### config.mk
export PLATFORM = asap7
export DESIGN_NAME = instruction_fetch_flat
export DESIGN_NICKNAME = d
export VERILOG_FILES = /design/src/rtl/instruction_fetch_pkg.sv /design/src/rtl/instruction_fetch_if.sv /design/src/rtl/instruction_fetch.sv /design/src/flat_wrapper.sv
export SDC_FILE = /design/constraint.sdc
export NUM_CORES = 1
export LEC_CHECK = 0
export ABC_AREA = 1
export BUFFER_PORTS_ARGS = -buffer_cell BUFx2_ASAP7_75t_R
export CAP_MARGIN = 20
export CORE_UTILIZATION = 50
export CORNER = WC
export CTS_CLUSTER_SIZE = 28
export DETAILED_ROUTE_END_ITERATION = 8
export PLACE_DENSITY_LB_ADDON = 0.05
export SKIP_LAST_GASP = 1
export SLEW_MARGIN = 20
export SYNTH_ARGS = -nofsm -noshare
export SYNTH_HDL_FRONTEND = slang
export SYNTH_SLANG_ARGS = --single-unit
### constraint.sdc
# times in ps, capacitances in fF
create_clock -name clk -period 460 [get_ports clk]
set_input_delay 23 -clock clk [delete_from_list [all_inputs] [get_ports clk]]
set_output_delay 23 -clock clk [all_outputs]
set_load 0.5 [all_outputs]
### src/rtl/instruction_fetch_pkg.sv
// Shared pipeline definitions for the fetch stage and decode's bubble/flush logic.
//   NOP              : bubble instruction (addi x0,x0,0)
//   DEFAULT_RESET_PC : default PC of the first fetch after reset
//   fetch_state_e    : fetch sequencer states (RUN, DROP, HOLD)
//   word_align       : clears the byte-offset bits of an address
package instruction_fetch_pkg;

  localparam logic [31:0] NOP              = 32'h0000_0013;
  localparam logic [31:0] DEFAULT_RESET_PC = 32'h0000_0000;

  // RUN : a request for pc_r is on the port
  // DROP: the response for pc_r is stale and is discarded, then tgt_r is fetched
  // HOLD: the word for pc_r sits in buf_r waiting for IF/ID to accept it
  typedef enum logic [1:0] {
    RUN  = 2'd0,
    DROP = 2'd1,
    HOLD = 2'd2
  } fetch_state_e;

  function automatic logic [31:0] word_align(input logic [31:0] addr);
    return addr & ~32'h3;
  endfunction

endpackage

### src/rtl/instruction_fetch_if.sv
// Instruction-memory / I-cache fetch port.
//   ic_req   : fetch request (master -> slave)
//   ic_addr  : word-aligned fetch address (master -> slave)
//   ic_rdata : fetched word, valid when ic_ready=1 (slave -> master)
//   ic_ready : response for the current ic_addr this cycle (slave -> master)
interface instruction_fetch_if;
  logic        ic_req;
  logic [31:0] ic_addr;
  logic [31:0] ic_rdata;
  logic        ic_ready;

  modport master (output ic_req, ic_addr, input  ic_rdata, ic_ready);
  modport slave  (input  ic_req, ic_addr, output ic_rdata, ic_ready);
endinterface

### src/rtl/instruction_fetch.sv
// Stage 1 of the RV32I pipeline: owns the PC, issues word fetches and drives
// the IF/ID register. Applies decode redirects and hazard holds and honours
// the global memory stall. A one-word buffer (HOLD) and a discard state (DROP)
// make it tolerant of arbitrary memory latency.
//   clk, rst_n     : clock, synchronous active-low reset
//   memory_stall   : global freeze of IF/ID and PC
//   PC_write       : hazard hold; instruction_1 reloaded from IF_DWrite
//   IF_DWrite      : instruction re-presented during a hazard hold
//   IF_flush       : decode flush; redirect when PC_src is also set
//   PC_src         : redirect select
//   branch_address : redirect target (low two bits ignored)
//   ic             : fetch port (master side)
//   instruction_1  : IF/ID instruction
//   PC_1           : IF/ID PC
module instruction_fetch
  import instruction_fetch_pkg::*;
#(
  parameter logic [31:0] RESET_PC = DEFAULT_RESET_PC
) (
  input  logic                       clk,
  input  logic                       rst_n,
  input  logic                       memory_stall,
  input  logic                       PC_write,
  input  logic [31:0]                IF_DWrite,
  input  logic                       IF_flush,
  input  logic                       PC_src,
  input  logic [31:0]                branch_address,
  instruction_fetch_if.master        ic,
  output logic [31:0]                instruction_1,
  output logic [31:0]                PC_1
);

  fetch_state_e state, state_n;
  logic [31:0]  pc_r, pc_n;
  logic [31:0]  buf_r, buf_n;
  logic [31:0]  tgt_r, tgt_n;
  logic [31:0]  inst_n, pc1_n;
  logic         redirect;
  logic [31:0]  target;

  assign redirect = IF_flush & PC_src;
  assign target   = word_align(branch_address);

  assign ic.ic_req  = rst_n & (state != HOLD);
  assign ic.ic_addr = pc_r;

  always_ff @(posedge clk) begin
    if (!rst_n) begin
      state         <= RUN;
      pc_r          <= RESET_PC;
      buf_r         <= '0;
      tgt_r         <= '0;
      instruction_1 <= NOP;
      PC_1          <= '0;
    end else begin
      state         <= state_n;
      pc_r          <= pc_n;
      buf_r         <= buf_n;
      tgt_r         <= tgt_n;
      instruction_1 <= inst_n;
      PC_1          <= pc1_n;
    end
  end

  always_comb begin
    state_n = state;
    pc_n    = pc_r;
    buf_n   = buf_r;
    tgt_n   = tgt_r;
    inst_n  = instruction_1;
    pc1_n   = PC_1;

    if (memory_stall || PC_write) begin
      // Both freezes capture an arriving word so the request can retire;
      // decode re-asserts any redirect once the freeze ends.
      if (!memory_stall) inst_n = IF_DWrite;
      if (state == RUN && ic.ic_ready) begin
        buf_n   = ic.ic_rdata;
        state_n = HOLD;
      end
    end else if (redirect) begin
      inst_n = NOP;
      pc1_n  = '0;
      unique case (state)
        RUN: begin
          if (ic.ic_ready) begin
            pc_n = target;
          end else begin
            tgt_n   = target;
            state_n = DROP;
          end
        end
        HOLD: begin
          pc_n    = target;
          state_n = RUN;
        end
        DROP: tgt_n = target;
        default: ;
      endcase
    end else begin
      unique case (state)
        RUN: begin
          if (ic.ic_ready) begin
            inst_n = ic.ic_rdata;
            pc1_n  = pc_r;
            pc_n   = pc_r + 32'd4;
          end else begin
            inst_n = NOP;
            pc1_n  = '0;
          end
        end
        HOLD: begin
          inst_n  = buf_r;
          pc1_n   = pc_r;
          pc_n    = pc_r + 32'd4;
          state_n = RUN;
        end
        DROP: begin
          inst_n = NOP;
          pc1_n  = '0;
          if (ic.ic_ready) begin
            pc_n    = tgt_r;
            state_n = RUN;
          end
        end
        default: ;
      endcase
    end
  end

endmodule

### src/flat_wrapper.sv
// flat-port wrapper written by rule: the top's interface ports become plain ports
module instruction_fetch_flat import instruction_fetch_pkg::*;
#(
  parameter logic [31:0] RESET_PC = DEFAULT_RESET_PC
)
  (clk, rst_n, memory_stall, PC_write, IF_DWrite, IF_flush, PC_src, branch_address, instruction_1, PC_1, ic_ic_req, ic_ic_addr, ic_ic_rdata, ic_ic_ready);
  instruction_fetch_if ic_i ();
  input  logic clk;
  input  logic rst_n;
  input  logic memory_stall;
  input  logic PC_write;
  input  logic [31:0] IF_DWrite;
  input  logic IF_flush;
  input  logic PC_src;
  input  logic [31:0] branch_address;
  output logic [31:0] instruction_1;
  output logic [31:0] PC_1;
  output wire logic [$bits(ic_i.ic_req)-1:0] ic_ic_req;
  output wire logic [$bits(ic_i.ic_addr)-1:0] ic_ic_addr;
  input wire logic [$bits(ic_i.ic_rdata)-1:0] ic_ic_rdata;
  input wire logic [$bits(ic_i.ic_ready)-1:0] ic_ic_ready;
  assign ic_ic_req = ic_i.ic_req;
  assign ic_ic_addr = ic_i.ic_addr;
  assign ic_i.ic_rdata = ic_ic_rdata;
  assign ic_i.ic_ready = ic_ic_ready;
  instruction_fetch #(.RESET_PC(RESET_PC)) u_core (.clk(clk), .rst_n(rst_n), .memory_stall(memory_stall), .PC_write(PC_write), .IF_DWrite(IF_DWrite), .IF_flush(IF_flush), .PC_src(PC_src), .branch_address(branch_address), .ic(ic_i), .instruction_1(instruction_1), .PC_1(PC_1));
endmodule
## Word level (Yosys, flattened, before mapping)

Cells that the tools add are included.

| cells by class | value |
|---|---|
| $add $sub $neg | 1 |
| multipliers | 0 |
| divide/modulo/power cells | 0 |
| order comparisons | 0 |
| equal/unequal tests | 12 |
| shift operators | 0 |
| mux-type cells | 23 |
| bitwise logic cells | 3 |
| reductions and logical operators | 14 |

Operator list:

| kind | count |
|---|---|
| 2-to-1 mux 32 bit | 11 |
| case mux 32 bit (3 select lines) | 3 |
| case mux 32 bit (2 select lines) | 2 |
| adder 32 x 3 -> 32 bit (second input constant) | 1 |
| 2-to-1 mux 2 bit | 5 |
| inequality test 2 bit (second input constant) | 5 |
| AND reduction 5 bit | 2 |
| inequality test 4 bit (second input constant) | 2 |
| case mux 2 bit (2 select lines) | 2 |
| nonzero test 4 bit | 2 |
| AND reduction 2 bit | 3 |
| nonzero test 5 bit | 1 |
| inequality test 4 x 2 -> 1 bit (second input constant) | 1 |
| AND reduction 4 bit | 1 |
| inequality test 3 x 2 -> 1 bit (second input constant) | 1 |
| inequality test 3 bit (second input constant) | 1 |
| nonzero test 3 bit | 1 |
| bitwise AND 1 bit | 2 |
| == test 2 x 1 -> 1 bit (second input constant) | 1 |
| == test 2 bit (second input constant) | 1 |
| logical NOT 2 bit | 1 |
| nonzero test 2 bit | 1 |
| logical AND 1 bit | 1 |
| logical OR 1 bit | 1 |
| inverter 1 bit | 1 |

| word-level totals | value |
|---|---|
| bits in registers | 162 |
| bits in latches | 0 |
| bits in writable memories | 0 |
| memory bits (read-only) | 0 |
| bits of input ports | 103 |
| output and inout port bits | 97 |
| logic and storage cells | 59 |
| memories kept | 0 |

## Logic depth before layout (Yosys ltp)

Gate-level depths: netlist of run 1.

| logic depth | value |
|---|---|
| depth in word-level cells | 4 |
| mapped depth | 11 |

## Least setup slack after synthesis of run 1

No wires, ideal clock.

| timing path | value |
|---|---|
| kind | register -> register |
| from | register u_core.state[1] |
| to | register u_core.pc_r[28] (netlist: u_core.ic.ic_addr[28]) |
| setup time | 30.0 ps |
| data arrival time | 403.5 ps |
| path slack | 26.4 ps |
| cell stages (with the launch flop) | 10 |
| period minus slack after synthesis | 433.6 ps |
| cell sequence | DFFHQNx1 INVx2 NOR2x2 NAND2x1 NOR2x1 NOR2x2 INVx5 BUFx12f AO21x1 AOI21x1 |

| between the ends | value |
|---|---|
| word-level cells in the longest chain between the ends | 3 |
| elaborated cells between the ends (all ways) | 11 |

RTL lines:

| element | RTL line | RTL |
|---|---|---|
| start, declared | instruction_fetch.sv:33 | `fetch_state_e state, state_n;` |
| start signal, assigned | instruction_fetch.sv:56 | `state <= state_n;` |
| == test 2 bit (tied with other cells) | instruction_fetch.sv:84, instruction_fetch.sv:101 |  |
| inequality test 3 bit (no source line) (tied with other cells) | n/a |  |
| AND reduction 5 bit (no source line) or 2-to-1 mux 32 bit (tied branches) | n/a |  |
| end signal, assigned | instruction_fetch.sv:57 | `pc_r <= pc_n;` |
| end, declared | instruction_fetch.sv:34 | `logic [31:0] pc_r, pc_n;` |

Parallel ways exist; a longest one is shown, timed or not.
A chain may end at the register's enable or synchronous reset.

## Final worst setup path of run 1

| timing path | value |
|---|---|
| from | register u_core.state[0] |
| to | register u_core.instruction_1[4] |

| between the ends | value |
|---|---|
| word-level cells in the longest chain between the ends | 4 |
| elaborated cells between the ends (all ways) | 8 |

RTL lines:

| element | RTL line | RTL |
|---|---|---|
| == test 2 x 1 -> 1 bit (tied with other cells) | instruction_fetch.sv:101 | `unique case (state)` |
| case mux 32 bit (3 select lines) | instruction_fetch.sv:101 |  |
| 2-to-1 mux 32 bit | instruction_fetch.sv:81 | `end else if (redirect) begin` |
| 2-to-1 mux 32 bit | instruction_fetch.sv:73 | `if (memory_stall \|\| PC_write) begin` |
| end signal, assigned | instruction_fetch.sv:60 | `instruction_1 <= inst_n;` |
| end, declared | instruction_fetch.sv:29 | `output logic [31:0] instruction_1,` |

Parallel ways exist; a longest one is shown, timed or not.

==> results.cfg, run 1 <==
[worst_hold_path]
hold_start = ic_ic_rdata[15]
hp-class = in -> reg
holdPathEnd = u_core.instruction_1[15]
holdPathStages = 6

[sta]
slew_viol_final = 0
rsz0062_at_grt = true
min_period_ps = 456
clock_skew_ps = 9.01
setup_ws_ps = 4.44
setup_viol = 0
hold_viol = 0
max_clock_freq_ghz = 2.20
fin_crit_sh_pct = 99.0
tightest_slew_ps = 262
fin_tns_setup_ps = 0
maxSlewHeadroom_pct = 18.1

[setup_path]
rrSetupSlack_ps = 4
start_kind = flop
worstReg2RegStart = u_core.state[0]
cp_max_fo = 15
critPathKind = reg -> reg
reg2reg_depth = 9
worstReg2RegEnd = u_core.instruction_1[4]
crit_arrival_ps = 557
worst_ep_required_time_ps = 562
end_kind = flop

[synth]
ys_ff_latch = 156
synth_top_flop_cell = DFFHQNx1
async_reset_ff_share_pct = 0
syn-mean-instance-area_sq_um = 0.117
synth_area_leaders = DFFHQNx1 35%, OA21x2 8.8%, INVx1 6.5%
synth_top_area_cell = DFFHQNx1
netlist.area_leader.share_pct = 35.4
seq_area_frac_synth_pct = 35.4
ys_warn_count = 1
ys_types = 32
netlist_instances = 1100
syn_area_sq_um = 128

[floorplanning]
core_sq_um = 255
die_area_sq_um = 325
die_w_um = 18.0
start_util_pct = 50.4
ioPinCount = 200
chipHeight_um = 18.0
rows = 59

[route]
first_pass_iters = 4
drt-total-wl_um = 3160
dr.first_iter.drc_count = 206
remaining_drc_errors = 0
postRouteAntennaNets = 0
wl_per_cell_um = 1.93
vias_per_cell = 6.68
vias = 10956

[layout]
layout.nets = 1613
drive_above_1_share_pct = 48.6
nFillCells = 1453
fin_util_pct = 65.6
syn_to_final_growth_pct = 30.1
diodes = 0

[run_status]
outcome = completed

[clock_network]
cts_tree = done
h-tree-depth = 4
clk_pin_slew_ps = 27
clock-sinks = 156
cts_made_buffers = 17
clockRootBuffer = BUFx4
clock_latency_ps = 126
clock_path_buffers = 2

[power]
power.density_cell_area_nw_per_um2 = 4880
ir_drop_mv = 2.41
p_leak_nw = 2140

[placed_design]
port_buffers = 193
pre_cts_ws_ps = 12.1
place_congestion = 0.576
place.detailed.hpwl_um = 2080

[global_routing]
grt_max_degree = 97
grt_pass1_wl_um = 5080
grt_overflow = 0
grt_usage_pct = 11.9
grt_pass1_vias = 10608

[job]
drv_cap = 0
worst max-delay path: stages, from the launching register on:
cell	delay [ps]
DFFHQNx1	81
BUFx2	44
INVx1	19
BUFx2	39
NOR2x1	28
BUFx10	45
BUFx2	56
AO32x1	64
NAND2x1	18
AO21x1	34
cell usage after synthesis (2+ instances only):
master and instances:
OA21x2 111, BUFx6f 3, OAI21x1 47, OA211x2 34, AO21x1 56, AND2x2 30, INVx5 2, NOR3x1 3
AOI22x1 31, BUFx2 89, AO32x1 46, NOR2x2 3, NOR2x1 82, OR3x1 8, DFFHQNx1 156, OR2x2 21
XOR2x2 6, NAND2x1 83, INVx2 4, INVx1 192, NAND3x1 2, BUFx3 8, AND3x1 32, NAND2x2 2
BUFx12f 2, AOI21x1 41
layout make-up:
type / instances / area, sq um / area share [%]
multi-input cells: 642 / 65.7 / 39.4
flip-flops and latches: 156 / 45.5 / 27.2
repair buffers: 491 / 36.7 / 22.0
inverters: 198 / 9.13 / 5.46
clock buffers: 20 / 3.89 / 2.33
well taps: 118 / 3.44 / 2.06
clock inverters: 12 / 2.46 / 1.48
tie cells: 4 / 0.175 / 0.105
power by group:
group,switching (W),internal (W)
combinational,0.0000799,0.0000884
clock,0.000144,0.000154
sequential,0.00000871,0.000338
how the worst max path moves through the flow:
stage / startpoint / end / slack [ps] / cells past startpoint
floorplan: u_core.state[1] / u_core.ic.ic_addr[28] / 26 / 9
global placement: u_core.state[1] / u_core.ic.ic_addr[20] / 22 / 9
detailed placement: u_core.state[1] / u_core.ic.ic_addr[21] / 12 / 9
CTS: u_core.state[1] / u_core.ic.ic_addr[26] / 10 / 9
global route: u_core.state[0] / ic_ic_req / -11 / 7
finish: u_core.state[0] / u_core.instruction_1[4] / 4 / 9
metal layers:
layer / routed length, um / GRT usage [%] / up-vias
M7: 0 / 0 / -
M6: 0 / 0 / 0
M5: 104 / 3.23 / 0
M4: 275 / 3.38 / 132
M3: 1590 / 25.2 / 616
M2: 1190 / 26.1 / 5805
M1: - / - / 4403
what timing repair did:
item                                    4_1_cts  5_1_grt
gates cloned                                  1        0
resized for setup                             2        3
hold endpoints to repair                    140       17
pin swaps                                     0        1
endpoints found under the setup margin        1       41
hold buffers                                238       17
setup buffers                                 2        0
sequential cells by signal, indices dropped and copies added, names as in the netlist:
register              flops
u_core.state              2
u_core.PC_1              30
u_core.buf_r             32
u_core.instruction_1     32
u_core.tgt_r             30
u_core.ic.ic_addr        30
cells in the final DEF, fill, tap and decap left out, drive strengths merged:
cell type | Yosys | final
OR5 | 1 | 1
XOR2 | 6 | 6
AO21 | 56 | 56
AND2 | 30 | 30
OAI21 | 47 | 47
AO32 | 46 | 46
TIELO | 1 | 4
AOI21 | 41 | 41
DFFHQN | 156 | 156
AND4 | 1 | 1
AO221 | 1 | 1
NAND3 | 2 | 2
AND3 | 32 | 32
NAND2 | 85 | 85
AOI22 | 31 | 31
OR3 | 8 | 8
OA22 | 1 | 1
OA21 | 111 | 111
NOR3 | 3 | 3
OA211 | 34 | 34
OR2 | 21 | 21
INV | 198 | 204
CKINVDC | 0 | 6
BUF | 103 | 511
NOR2 | 85 | 85
per-stage QoR:
step | total power [W] | instances | hold WS (ps) | area (sq um)
global route | 0.000837 | 1641 | 0.155 | 167
detailed placement | 0.000496 | 1351 | 67.7 | 142
finish | 0.000815 | 1641 | 3.61 | 167
CTS | 0.000815 | 1624 | 0.0982 | 166
floorplan | 0.000462 | 1103 | 35.2 | 129
global placement | 0.000495 | 1351 | 65.8 | 142
cell families after synthesis:
kind of cell	Yosys count	synth area share, %
AOI/OAI and AO/OA	368	31.7
xor gates and xnor gates	6	0.750
buffers and inverters	301	13.3
DFF	156	35.4
other	1	0.0341
and+or+nand+nor	268	18.8
(Power assumes the default switching activity.)
==> run 2, diff against run 1 <==
--- a/config.mk
+++ b/config.mk
@@ -10,6 +10,7 @@
 export CAP_MARGIN = 20
 export CORE_UTILIZATION = 50
 export CORNER = WC
+export CTS_BUF_LIST = BUFx2_ASAP7_75t_R BUFx4_ASAP7_75t_R BUFx8_ASAP7_75t_R
 export CTS_CLUSTER_SIZE = 28
 export DETAILED_ROUTE_END_ITERATION = 8
 export PLACE_DENSITY_LB_ADDON = 0.05
==> results.cfg, run 2 (synthesis gave the netlist of run 1 again) <==
[power]
power_frac_comb_pct = 21.5
p_sw_share_pct = 29.5
ir_drop_mv = 2.25
p_leak_nw = 2060
power.density_cell_area_nw_per_um2 = 4720
pwr-share-seq_pct = 44.9
clkPwrFrac_pct = 33.6
switching_power_w = 0.000228
internal_power_w = 0.000541

[global_routing]
grt_pass1_vias = 10495
grt_overflow = 0
grt_max_degree = 97
grt_pass1_wl_um = 5010
grt_usage_pct = 11.8

[clock_network]
clock_path_buffers = 2
cts_tree = done
h-tree-depth = 4
clockRootBuffer = BUFx4
clock_latency_ps = 118
cts_made_buffers = 17
clk_pin_slew_ps = 29
clock-sinks = 156

[sta]
min_period_ps = 443
clock_skew_ps = 8.85
setup_viol = 0
fin_crit_sh_pct = 96.4
slew_viol_final = 0
max_clock_freq_ghz = 2.26
fin_tns_setup_ps = 0
rsz0062_at_grt = true
maxSlewHeadroom_pct = 32.5
tightest_slew_ps = 216
hold_viol = 0
hold_ws_ps = 4.42
setup_ws_ps = 16.7

[floorplanning]
rows = 59
chipHeight_um = 18.0
start_util_pct = 50.4
die_w_um = 18.0
die_area_sq_um = 325
ioPinCount = 200
core_sq_um = 255

[setup_path]
crit_arrival_ps = 538
crit_buf_inv = 2
crit_family = simple AND/OR/NAND/NOR gates
critical_path.max_stage_delay_ps = 111
cp_cell_sequence = NOR2x1, INVx1, NAND2x1, OAI21x1, NAND2x2, NOR2x2, BUFx3, OA21x2, OA21x2
critPathKind = reg -> reg
cp_max_fo = 14
end_kind = flop
cp_slowest_cell = DFFHQNx1
worst_ep_required_time_ps = 555
crit_top_cell = OA21x2
start_kind = flop

[route]
wl_per_cell_um = 1.95
first_pass_iters = 4
vias_per_cell = 6.73
dr.first_iter.drc_count = 153
postRouteAntennaNets = 0
drt-total-wl_um = 3120
vias = 10760
remaining_drc_errors = 0

[job]
drv_cap = 0

[placed_design]
place.detailed.hpwl_um = 2080
port_buffers = 193
pre_cts_ws_ps = 12.1
place_congestion = 0.576

[layout]
final_cell_mix = 429 x BUFx2, 189 x INVx1, 156 x DFFHQNx1, 111 x OA21x2, 83 x NAND2x1
reg_top3 = u_core.buf_r x32, u_core.instruction_1 x32
mostFrequentLayoutCell = BUFx2
layout.nets = 1571
drive_above_1_share_pct = 47.1
syn_to_final_growth_pct = 27.2
diodes = 0

[worst_hold_path]
hp-class = in -> reg

[run_status]
outcome = completed
-- run 2: changes by cell type in the layout (fill, tap and decap cells not counted), sizes merged --
cell	previous run	this run
BUF	511	467
INV	204	206
-- run 2: power by group through the flow --
| stage | clock, W | sequential, W | combinational, W |
|---|---|---|---|
| 2_1_floorplan | 0 | 0.000357 | 0.000105 |
| 3_3_place_gp | 0 | 0.000357 | 0.000138 |
| 3_5_place_dp | 0 | 0.000358 | 0.000138 |
| 4_1_cts | 0.000261 | 0.000346 | 0.000163 |
| 5_1_grt | 0.000271 | 0.000347 | 0.000174 |
| 6_report | 0.000259 | 0.000346 | 0.000166 |
-- run 2: final timing paths --
| kind | from | to | slack (ps) | cells after the start |
|---|---|---|---|---|
| max | u_core.state[1] | u_core.ic.ic_addr[10] | 17 | 9 |
| min reg2reg | u_core.buf_r[4] | u_core.buf_r[4] | 75 | 1 |
| max reg2reg | u_core.state[1] | u_core.ic.ic_addr[10] | 17 | 9 |
| min | ic_ic_ready | u_core.ic.ic_addr[31] | 4 | 5 |
-- run 2: area by class of cell --
class                   count  area, sq um
fillers                  1466         91.4
multi-input cells         642         65.7
flip-flops and latches    156         45.5
repair buffers            449         33.6
inverters                 198         9.13
well taps                 118         3.44
clock buffers              18         3.08
clock inverters            14         2.58
tie cells                   4        0.175
-- run 2: layer usage --
| layer | share of wire, % | routed length, um | vias to the layer above | global-route usage (%) |
|---|---|---|---|---|
| M2 | 38 | 1180 | 5722 | 25.8 |
| M7 | 0 | 0 | - | 0 |
| M5 | 3.6 | 113 | 0 | 3.24 |
| M6 | 0 | 0 | 0 | 0 |
| M3 | 50 | 1550 | 595 | 24.8 |
| M1 | - | - | 4319 | - |
| M4 | 8.6 | 269 | 124 | 3.35 |
-- run 2: stage by stage --
stage                     cells  cell area, sq um  util (%)  total power, W
final                      1599               163      64.1        0.000771
after global routing       1599               163      64.1        0.000793
after CTS                  1588               162      63.7        0.000771
after detailed placement   1351               142      55.6        0.000496
after global placement     1351               142      55.6        0.000495
after floorplan            1103               129         -        0.000462
-- run 2: tightest hold or removal path: cells and delay by family --
family,cells,cell delay [ps]
simple gates,2,63
compound gates,2,25
buf+inv,1,30
-- run 2: repair_timing --
action,CTS,global route
resized for setup,1,3
endpoints found under the setup margin,1,15
hold buffers,204,8
setup buffers,1,2
endpoints found under the hold margin,140,8
cloned,0,1
